[src/rtl/mult_seq_ctrl.sv]
// Control sequencer for a shift-add multiplier.
// Moore FSM steering an external product register datapath.
module mult_seq_ctrl #(
    parameter int N = 16,
    localparam int H = N / 2,
    localparam int IW = $clog2(H)
) (
    input  logic          clk,
    input  logic          clear,
    input  logic          start,
    input  logic          prod_lsb,
    output logic          loadh,
    output logic          loadl,
    output logic          sel_init,
    output logic          sel_add,
    output logic          shift,
    output logic          carry_ld,
    output logic          carry_clr,
    output logic [IW-1:0] iter,
    output logic          busy,
    output logic          done
);

    typedef enum logic [2:0] {
        S_IDLE,
        S_INIT,
        S_TEST,
        S_ADD,
        S_SHIFT,
        S_DONE
    } state_t;

    state_t state;
    state_t state_nx;
    logic   last;

    assign last = (iter == IW'(H - 1));

    always_ff @(posedge clk or posedge clear) begin
        if (clear) begin
            state <= S_IDLE;
            iter  <= '0;
        end else begin
            state <= state_nx;
            if (state == S_INIT) begin
                iter <= '0;
            end else if (state == S_SHIFT) begin
                // wraps to 0 on the final step since H is a power of two
                iter <= iter + 1'b1;
            end
        end
    end

    always_comb begin
        state_nx  = state;
        loadh     = 1'b0;
        loadl     = 1'b0;
        sel_init  = 1'b0;
        sel_add   = 1'b0;
        shift     = 1'b0;
        carry_ld  = 1'b0;
        carry_clr = 1'b0;
        busy      = 1'b0;
        done      = 1'b0;
        unique case (state)
            S_IDLE: begin
                if (start) begin
                    state_nx = S_INIT;
                end
            end
            S_INIT: begin
                busy      = 1'b1;
                sel_init  = 1'b1;
                loadh     = 1'b1;
                loadl     = 1'b1;
                carry_clr = 1'b1;
                state_nx  = S_TEST;
            end
            S_TEST: begin
                busy     = 1'b1;
                state_nx = prod_lsb ? S_ADD : S_SHIFT;
            end
            S_ADD: begin
                busy     = 1'b1;
                sel_add  = 1'b1;
                loadh    = 1'b1;
                carry_ld = 1'b1;
                state_nx = S_SHIFT;
            end
            S_SHIFT: begin
                busy      = 1'b1;
                shift     = 1'b1;
                loadh     = 1'b1;
                loadl     = 1'b1;
                carry_clr = 1'b1;
                state_nx  = last ? S_DONE : S_TEST;
            end
            S_DONE: begin
                done     = 1'b1;
                state_nx = S_IDLE;
            end
            default: begin
                state_nx = S_IDLE;
            end
        endcase
    end

endmodule

[config.mk]
export PLATFORM = ihp-sg13g2
export DESIGN_NAME = mult_seq_ctrl
export DESIGN_NICKNAME = d
export VERILOG_FILES = /design/src/rtl/mult_seq_ctrl.sv
export SDC_FILE = /design/constraint.sdc
export NUM_CORES = 1
export LEC_CHECK = 0
export BUFFER_PORTS_ARGS = -buffer_cell sg13g2_buf_2
export CAP_MARGIN = 20
export CORE_AREA = 25 25 88 91
export CTS_BUF_LIST = sg13g2_buf_2
export DETAILED_ROUTE_END_ITERATION = 10
export DIE_AREA = 0 0 113 116
export SLEW_MARGIN = 20
export SYNTH_ARGS = -nofsm -noshare
export SYNTH_HDL_FRONTEND = slang
export SYNTH_SLANG_ARGS = --single-unit
export TNS_END_PERCENT = 50
[constraint.sdc]
create_clock -name clk -period 1 [get_ports clk]
set_clock_uncertainty 0.05 [all_clocks]
set_input_delay 0.2 -clock clk [delete_from_list [all_inputs] [get_ports clk]]
set_output_delay 0.2 -clock clk [all_outputs]
set_load 0.05 [all_outputs]
==> results.py, run 1 <==
metrics = {
    "status": {
        "status": "complete, no violations",
    },
    "clock_tree": {
        "numCtsBuffers": 3,
        "cts_tree": "done",
        "clk_pin_slew_ns": 0.04,
        "postCtsHoldBufs": 0,
        "clock-sinks": 6,
        "cts_max_level": 1,
        "clk_latency_ns": 0.15,
        "clockRootBuffer": "buf_2",
        "cts_max_path_buffers": 2,
    },
    "yosys": {
        "synth_seq_area_share_pct": 40.9,
        "avgSynthCellArea_sq_um": 14.4,
        "syn_inst": 50,
        "synth_comb_area_leader": "simple AND/OR/NAND/NOR gates",
        "yosys.area_share.simple_pct": 31.6,
        "synth_xor_area_share_pct": 4.04,
        "synth.distinct_cells": 16,
        "synth-seq-cells": 6,
        "yosysWarnings": 1,
        "synth.area.mux_share_pct": 0,
        "mappedNetlistArea_sq_um": 719,
        "synthesis.nets": 54,
        "synth_compound_area_share_pct": 10.3,
    },
    "cells_and_area": {
        "nets": 79,
        "diodes": 0,
        "regArea_sq_um": 299,
        "final_common_cell": "buf_2",
        "syn2layout_area_growth_pct": 36.4,
        "drive_gt1_share_pct": 36.5,
        "layout_common_cells": "buf_2 (11), buf_1 (9), o21ai_1 (6)",
        "final_cell_area_sq_um": 980,
        "multiInputGateArea_sq_um": 345,
        "fillers": 292,
    },
    "drt": {
        "wl_per_cell_um": 22.8,
        "drc_errors": 0,
        "via_per_inst": 5.31,
        "ant_nets": 0,
        "drtIter0Drc": 46,
        "wirelength_um": 1690,
        "firstDrtPassIters": 3,
        "route.vias.total": 393,
    },
    "timing": {
        "relSlewSlack_pct": 93.2,
        "drv_fanout": 0,
        "whs_ns": 0.218,
        "slew_violations": 0,
        "rsz0062_at_grt": "yes",
        "fin_crit_ns": 0.998,
        "setup_viol": 0,
        "max_freq_mhz": 1000,
        "tightest_slew_ns": 0.171,
        "min_period_over_period_pct": 99.8,
        "finalHoldViolCount": 0,
    },
    "global_route": {
        "antenna_found_initial": 0,
        "grt_first_pass_wirelength_um": 2500,
        "overflow": 0,
        "grt_max_degree": 9,
        "grt_pass1_vias": 407,
        "grt_usage_pct": 1.81,
    },
    "placement": {
        "dp_hpwl_um": 1370,
        "port_buffers": 15,
        "gp_congestion": 0.516,
        "dpl_cell_area_sq_um": 827,
    },
    "power_and_ir_drop": {
        "peakVddDrop_mv": 8.44,
        "power.density_nw_per_um2": 1880,
        "leakagePower_nw": 193,
    },
    "critical_path": {
        "crit_arrival_ns": 0.75,
        "crit_buf_inv": 1,
        "worstPathCellList": "nor2_2, and2_2, nand2b_1, buf_8",
        "ff2ff_setup_slack_ns": 0.08,
        "cp.required_ns": 0.75,
        "end_kind": "output port",
        "start_kind": "flip-flop",
        "max_stage_delay_ns": 0.22,
        "path_class": "flip-flop to output port",
        "cp_max_fo": 6,
        "cp_top_family": "simple AND/OR/NAND/NOR gates",
        "worst_path_max_delay_cell": "dfrbpq_2",
    },
    "floorplan": {
        "tap_cells": 0,
        "die-area_sq_um": 13100,
        "row_count": 17,
        "ios": 16,
        "start_util_pct": 17.9,
        "fp.dieH_um": 116,
        "die_width_um": 113,
        "core_sq_um": 4010,
    },
    "run": {
        "maxCapViolations": 0,
    },
    "min_path": {
        "hold_class": "input port to flip-flop",
    },
}
## per-stage QoR
stage | instances | setup TNS (ns) | total power [mW] | util (%) | setup WS [ns]
final | 74 | 0 | 1.84 | 24.4 | 0.00230
after floorplan | 50 | -0.211 | 1.28 | - | -0.101
after detailed placement | 65 | 0 | 1.47 | 20.6 | 0.0593
after global placement | 65 | 0 | 1.46 | 20.6 | 0.0886
after global routing | 74 | -0.238 | 1.96 | 24.4 | -0.0623
after CTS | 70 | -0.00115 | 1.70 | 22.6 | -0.00115
## power breakdown
group	internal (mW)	switching (mW)	total [mW]
logic	0.464	0.681	1.15
clock network	0.0779	0.0569	0.135
registers	0.465	0.0925	0.557
## cells by family after synthesis
logic type      count (synthesis)
buf+inv                         9
compound gates                  8
xor+xnor                        2
simple gates                   25
flops                           6
## worst reg2reg max path, stage delays in order (launching register included)
cell and delay, ns:
dfrbpq_2 0.22, nor2_2 0.08, buf_1 0.17, nand4_1 0.18
a22oi_1 0.10
## state kept, by name (all words and copies together), names as in the netlist
signal	count
state	3
iter	3
## layer usage
layer	global-route usage [%]	part of all wire [%]	wire (um)	vias up
Metal1	-	-	-	219
Metal2	3.83	50	843	174
Metal3	3.42	50	846	0
Metal4	0	0	0	0
Metal5	0	0	0	-
## timing repair
item | in CTS | in global routing
hold endpoints to repair | 0 | 0
setup buffers | 1 | 4
endpoints found under the setup margin | 7 | 10
resized for setup | 7 | 7
pin swaps | 2 | 4
## cells in the mapped netlist (all sizes together)
master	instances	area, sq um
inv	5	27.2
a21oi	1	9.07
nor2	6	47.2
nand2b	3	27.2
buf	4	67.1
dfrbpq	6	294
a22oi	1	10.8
xnor2	2	29.0
nand4	5	54.4
nand3	5	45.4
o21ai	6	54.4
and2	3	27.2
nor2b	2	18.1
nand2	1	7.26
## area by class of cell
| cell class | instances | area share, % |
|---|---|---|
| sequential | 6 | 30.6 |
| clock buffer | 4 | 3.70 |
| multi-input combinational | 35 | 35.2 |
| inverter | 5 | 2.78 |
| timing repair buffer | 24 | 27.8 |
## path summary, 6_finish.rpt
kind,endpoint,startpoint,cells past startpoint
max,loadh,state[0],4
min,state[0],start,3
max reg2reg,state[0],state[0],4
min reg2reg,state[1],state[1],2
max in group asynchronous,state[0],clear,2
min in group asynchronous,iter[1],clear,2
(Power assumes the default switching activity.)
==> run 2, diff against run 1 <==
--- a/config.mk
+++ b/config.mk
@@ -7,10 +7,13 @@
 export LEC_CHECK = 0
 export BUFFER_PORTS_ARGS = -buffer_cell sg13g2_buf_2
 export CAP_MARGIN = 20
+export CELL_PAD_IN_SITES_DETAIL_PLACEMENT = 0
+export CELL_PAD_IN_SITES_GLOBAL_PLACEMENT = 2
 export CORE_AREA = 25 25 88 91
 export CTS_BUF_LIST = sg13g2_buf_2
 export DETAILED_ROUTE_END_ITERATION = 10
 export DIE_AREA = 0 0 113 116
+export PLACE_DENSITY_LB_ADDON = 0.1
 export SLEW_MARGIN = 20
 export SYNTH_ARGS = -nofsm -noshare
 export SYNTH_HDL_FRONTEND = slang
==> run 2 against run 1 <==
  * Routed wire length increased by 10%
  * Sequential power decreased by 7.5%
  * Sequential share of layout area decreased by 2.2 points
  * Count of clock-buffer cells in the layout unchanged
  * Core utilization increased by 1.9 points
  * Die area unchanged
  * Non-clock buffer count increased by 4
  * Global-route usage increased by 0.33 points
  * Worst setup slack about the same
  * Via count increased by 3.1%
  * Total power increased by 9.3%
==> results.py, run 2 (same netlist as run 1, synthesis figures left out) <==
metrics = {
    "timing": {
        "fin_setup_tns_ns": 0,
        "rsz0062_at_grt": "yes",
        "max_freq_mhz": 1000,
        "drv_fanout": 0,
        "whs_ns": 0.221,
        "slew_violations": 0,
        "tightest_slew_ns": 0.155,
        "finalHoldViolCount": 0,
        "min_period_over_period_pct": 99.8,
        "setup_viol": 0,
        "relSlewSlack_pct": 93.8,
        "fin_crit_ns": 0.998,
    },
    "clock_tree": {
        "clk_latency_ns": 0.15,
        "clockRootBuffer": "buf_2",
        "cts_max_path_buffers": 2,
        "clk_pin_slew_ns": 0.04,
        "numCtsBuffers": 3,
        "clock-sinks": 6,
        "cts_max_level": 1,
        "cts_tree": "done",
    },
    "min_path": {
        "min_to": "state[0]",
        "hold_class": "input port to flip-flop",
        "hold_start": "start",
        "holdPathStages": 3,
    },
    "floorplan": {
        "fp.dieH_um": 116,
        "start_util_pct": 17.9,
        "die_width_um": 113,
        "core_sq_um": 4010,
        "tap_cells": 0,
        "die-area_sq_um": 13100,
        "row_count": 17,
        "ios": 16,
    },
    "critical_path": {
        "start_kind": "flip-flop",
        "cp.required_ns": 0.75,
        "crit_buf_inv": 1,
        "rr_startpoint": "state[0]",
        "path_class": "flip-flop to output port",
        "ff2ff_setup_slack_ns": 0.11,
        "crit_arrival_ns": 0.75,
        "worstPathCellList": "xnor2_1, nor2_2, buf_8",
        "cp_top_family": "flip-flops",
        "worstRegToRegCells": 5,
        "max_stage_delay_ns": 0.21,
        "end_kind": "output port",
        "timing.rr.end": "state[0]",
        "cp_max_fo": 5,
        "worst_path_max_delay_cell": "dfrbpq_2",
    },
    "cells_and_area": {
        "drive_gt1_share_pct": 38.5,
        "diodes": 0,
        "fillers": 297,
        "reg.largest.list": "iter x3, state x3",
        "layout_common_cells": "buf_2 (12), buf_1 (9), o21ai_1 (6), buf_8 (6)",
        "syn2layout_area_growth_pct": 46.7,
        "final_common_cell": "buf_2",
        "nets": 83,
        "final_util_pct": 26.3,
    },
    "run": {
        "maxCapViolations": 0,
    },
    "global_route": {
        "grt_pass1_vias": 429,
        "grt_max_degree": 9,
        "antenna_found_initial": 0,
        "grt_first_pass_wirelength_um": 2890,
        "overflow": 0,
        "grt_usage_pct": 2.14,
    },
    "drt": {
        "wirelength_um": 1860,
        "wl_per_cell_um": 23.9,
        "firstDrtPassIters": 2,
        "drc_errors": 0,
        "via_per_inst": 5.19,
        "drtIter0Drc": 30,
        "ant_nets": 0,
        "route.vias.total": 405,
    },
    "power_and_ir_drop": {
        "power.density_nw_per_um2": 1900,
        "peakVddDrop_mv": 5.04,
        "leakagePower_nw": 188,
    },
    "placement": {
        "gp_congestion": 0.488,
        "port_buffers": 15,
    },
    "status": {
        "status": "complete, no violations",
    },
}
-- run 2: cell count changes in the layout (fill, tap and decap cells not counted), sizes merged --
cell	before	now
buf	28	32
-- run 2: final cells by class --
cell class	count	area, sq um	share of cell area, %
clock buffers	4	36.3	3.44
flip-flops and latches	6	299	28.4
repair buffers	28	352	33.4
inverters	5	27.2	2.58
multi-input cells	35	339	32.2
-- run 2: how the worst max path moves through the flow --
stage,startpoint,to,slack (ns),cells after the start
5_1_grt,state[2],loadl,-0.07,3
2_1_floorplan,state[1],loadh,-0.10,4
3_3_place_gp,state[0],iter[2],0.08,5
3_5_place_dp,state[2],loadl,0.09,3
4_1_cts,state[0],busy,-0.03,4
6_report,state[2],loadl,0.002,3
-- run 2: where the power goes --
group	switching [mW]	internal, mW
Combinational	0.757	0.601
Sequential	0.0509	0.464
Clock	0.0578	0.0779
Total	0.865	1.14
-- run 2: tightest hold or removal path, stage by stage --
cell	delay, ns
buf_2	0.06
nor2_1	0.05
a22oi_1	0.06
-- run 2: per-layer routing --
metal	up-vias	GRT usage [%]	part of all wire, %	wire length, um
Metal5	-	0	0	0
Metal4	0	0	0	0
Metal3	0	3.92	49	921
Metal2	179	4.68	51	941
Metal1	226	-	-	-
-- run 2: metrics by stage --
step	instances	cell area (sq um)	power [mW]	setup WS, ns
after floorplan	50	731	1.28	-0.101
final	78	1050	2.01	0.00221
after detailed placement	69	875	1.57	0.0854
after global routing	78	1050	2.15	-0.0693
after CTS	76	982	1.89	-0.0273
after global placement	69	875	1.59	0.0801
-- run 2: repair_timing --
action                     in CTS  in global routing
pin swaps                       2                  4
setup buffers                   3                  2
setup endpoints to repair       9                 14
hold endpoints to repair        0                  0
hold buffers                    0                  0
resized for setup               9                  9
==> run 3, diff against run 2 <==
--- a/config.mk
+++ b/config.mk
@@ -5,6 +5,7 @@
 export SDC_FILE = /design/constraint.sdc
 export NUM_CORES = 1
 export LEC_CHECK = 0
+export ABC_AREA = 1
 export BUFFER_PORTS_ARGS = -buffer_cell sg13g2_buf_2
 export CAP_MARGIN = 20
 export CELL_PAD_IN_SITES_DETAIL_PLACEMENT = 0
==> run 3 against run 2 <==
  * The run now ends with setup timing unresolved
  * Synthesized area shrank 9.1%
  * Die area is the same
  * Critical path depth grew 3
  * Flip-flop and latch count is the same
  * Via count shrank 0.25%
  * Count of clock-buffer cells in the layout is the same
  * Critical endpoint is now loadh
==> results.py, run 3 <==
metrics = {
    "min_path": {
        "hold_class": "flip-flop to flip-flop",
        "hold_start": "iter[2]",
        "min_to": "iter[2]",
        "holdPathStages": 2,
    },
    "placement": {
        "port_buffers": 15,
        "dp_slack_ns": 0.0601,
        "gp_congestion": 0.501,
        "dp_hpwl_um": 1400,
        "dpl_cell_area_sq_um": 824,
    },
    "floorplan": {
        "fp.dieH_um": 116,
        "die_width_um": 113,
        "start_util_pct": 16.3,
        "tap_cells": 0,
        "ios": 16,
        "row_count": 17,
        "die-area_sq_um": 13100,
        "core_sq_um": 4010,
    },
    "timing": {
        "tightest_slew_ns": 0.184,
        "max_freq_mhz": 961,
        "fin_crit_ns": 1.04,
        "finalHoldViolCount": 0,
        "worst_slack_ns": -0.0408,
        "whs_ns": 0.264,
        "setup_viol": 6,
        "min_period_over_period_pct": 104,
        "relSlewSlack_pct": 92.7,
        "rsz0062_at_grt": "yes",
        "drv_fanout": 0,
        "slew_violations": 0,
    },
    "critical_path": {
        "cp-startpoint": "state[2]",
        "cp_max_fo": 4,
        "end_kind": "output port",
        "cp.required_ns": 0.75,
        "worstRegToRegCells": 9,
        "rr_startpoint": "state[2]",
        "start_kind": "flip-flop",
        "crit_arrival_ns": 0.79,
        "ff2ff_setup_slack_ns": 0.03,
        "timing.rr.end": "iter[2]",
        "path_class": "flip-flop to output port",
    },
    "yosys": {
        "synth-seq-cells": 6,
        "synth_area_leader_cell": "dfrbpq_1",
        "synth_seq_area_share_pct": 45.0,
        "yosysWarnings": 1,
        "synth_ff_type": "dfrbpq_1",
        "synthesis.nets": 54,
        "avgSynthCellArea_sq_um": 13.1,
        "synth_common_cells": "nand2_1 (12), nor2_1 (7), dfrbpq_1 (6), nand3_1 (5), inv_1 (4)",
        "yosys.area.top_type_share_pct": 45.0,
        "synth.distinct_cells": 17,
        "yosys.cell_count.top_type": "nand2_1",
        "syn_inst": 50,
        "synth_area_leaders": "dfrbpq_1 (45%), nand2_1 (13%), nor2_1 (7.8%)",
        "mappedNetlistArea_sq_um": 653,
    },
    "clock_tree": {
        "cts_tree": "done",
        "cts_max_level": 1,
        "clockRootBuffer": "buf_2",
        "clk_latency_ns": 0.15,
        "cts_max_path_buffers": 2,
        "numCtsBuffers": 3,
        "clock-sinks": 6,
        "clk_pin_slew_ns": 0.04,
    },
    "drt": {
        "wl_metal2_um": 1040,
        "via_per_inst": 4.70,
        "drc_errors": 0,
        "route.vias.total": 404,
        "dr_wl_metal3_um": 780,
        "firstDrtPassIters": 2,
        "ant_nets": 0,
        "wl_per_cell_um": 21.2,
        "metal4_length_um": 0,
        "wirelength_um": 1820,
        "drtIter0Drc": 5,
    },
    "cells_and_area": {
        "final_common_cell": "buf_2",
        "reg.largest.list": "iter x3, state x3",
        "syn2layout_area_growth_pct": 64.7,
        "layout_common_cells": "buf_2 (17), buf_1 (15), nand2_1 (10)",
        "diodes": 0,
        "drive_gt1_share_pct": 41.9,
        "final_cell_area_sq_um": 1080,
        "nets": 91,
    },
    "global_route": {
        "antenna_found_initial": 0,
        "grt_max_degree": 7,
        "grt_usage_pct": 2.07,
        "grt_first_pass_wirelength_um": 2870,
        "grt_pass1_vias": 439,
        "overflow": 0,
    },
    "power_and_ir_drop": {
        "peakVddDrop_mv": 18.6,
        "power.density_nw_per_um2": 1830,
        "leakagePower_nw": 186,
        "p_total_mw": 1.97,
    },
    "status": {
        "status": "finished, violations left",
        "violations": "setup timing",
    },
    "run": {
        "maxCapViolations": 0,
    },
}
==> run 3: changes by cell type after synthesis, sizes merged, moves of 2 or more <==
cell   delta
buf       -2
nor2      +2
nand2    +11
o21ai     -4
and2      -3
xnor2     -2
nand4     -5
nor3      +3
==> run 3: power by group <==
part,switching [mW],internal [mW]
logic,0.724,0.556
clock network,0.0587,0.0780
registers,0.0769,0.479
total,0.860,1.11
==> run 3: per-layer routing <==
metal | vias to the layer above | share of wire, % | GRT usage (%)
Metal2 | 170 | 57 | 5.24
Metal5 | - | 0 | 0
Metal1 | 234 | - | -
Metal3 | 0 | 43 | 3.25
Metal4 | 0 | 0 | 0
==> run 3: timing repair <==
item                       4_1_cts  5_1_grt
resized for setup               18        5
pin swaps                        2        5
setup endpoints to repair        9       13
setup buffers                    8        9
hold buffers                     0        0
cloned                           0        0
==> run 3: final cells by class <==
type	count	area [sq um]
clock buffer	4	36.3
fill	304	2930
multi-input combinational	36	327
inverter	6	45.4
timing repair buffer	34	368
sequential	6	299
==> run 3: how the worst max path moves through the flow <==
| stage | to | slack (ns) | cells past startpoint |
|---|---|---|---|
| finish | loadh | -0.04 | 6 |
| floorplan | loadh | -0.17 | 4 |
| CTS | loadh | -0.02 | 5 |
| detailed placement | carry_clr | 0.06 | 4 |
| global route | loadh | -0.10 | 6 |
| global placement | loadl | 0.02 | 4 |
==> run 3: stage by stage <==
stage / TNS [ns] / instances / util (%)
after detailed placement: 0 / 68 / 20.5
after floorplan: -0.531 / 50 / -
final: -0.0896 / 86 / 26.8
after CTS: -0.0661 / 80 / 25.2
after global routing: -0.751 / 86 / 26.8
after global placement: 0 / 68 / 20.5
==> run 3: critical path: stages, from the launching register on <==
cell	delay, ns
dfrbpq_2	0.21
buf_2	0.08
nor2_2	0.06
inv_2	0.04
nor2_2	0.07
nand2b_1	0.09
buf_8	0.09
==> run 3: cell families after synthesis <==
logic type	count (synthesis)	share of synthesized area [%]
simple gates	33	42.5
buf+inv	8	8.33
flops	6	45.0
compound gates	3	4.17
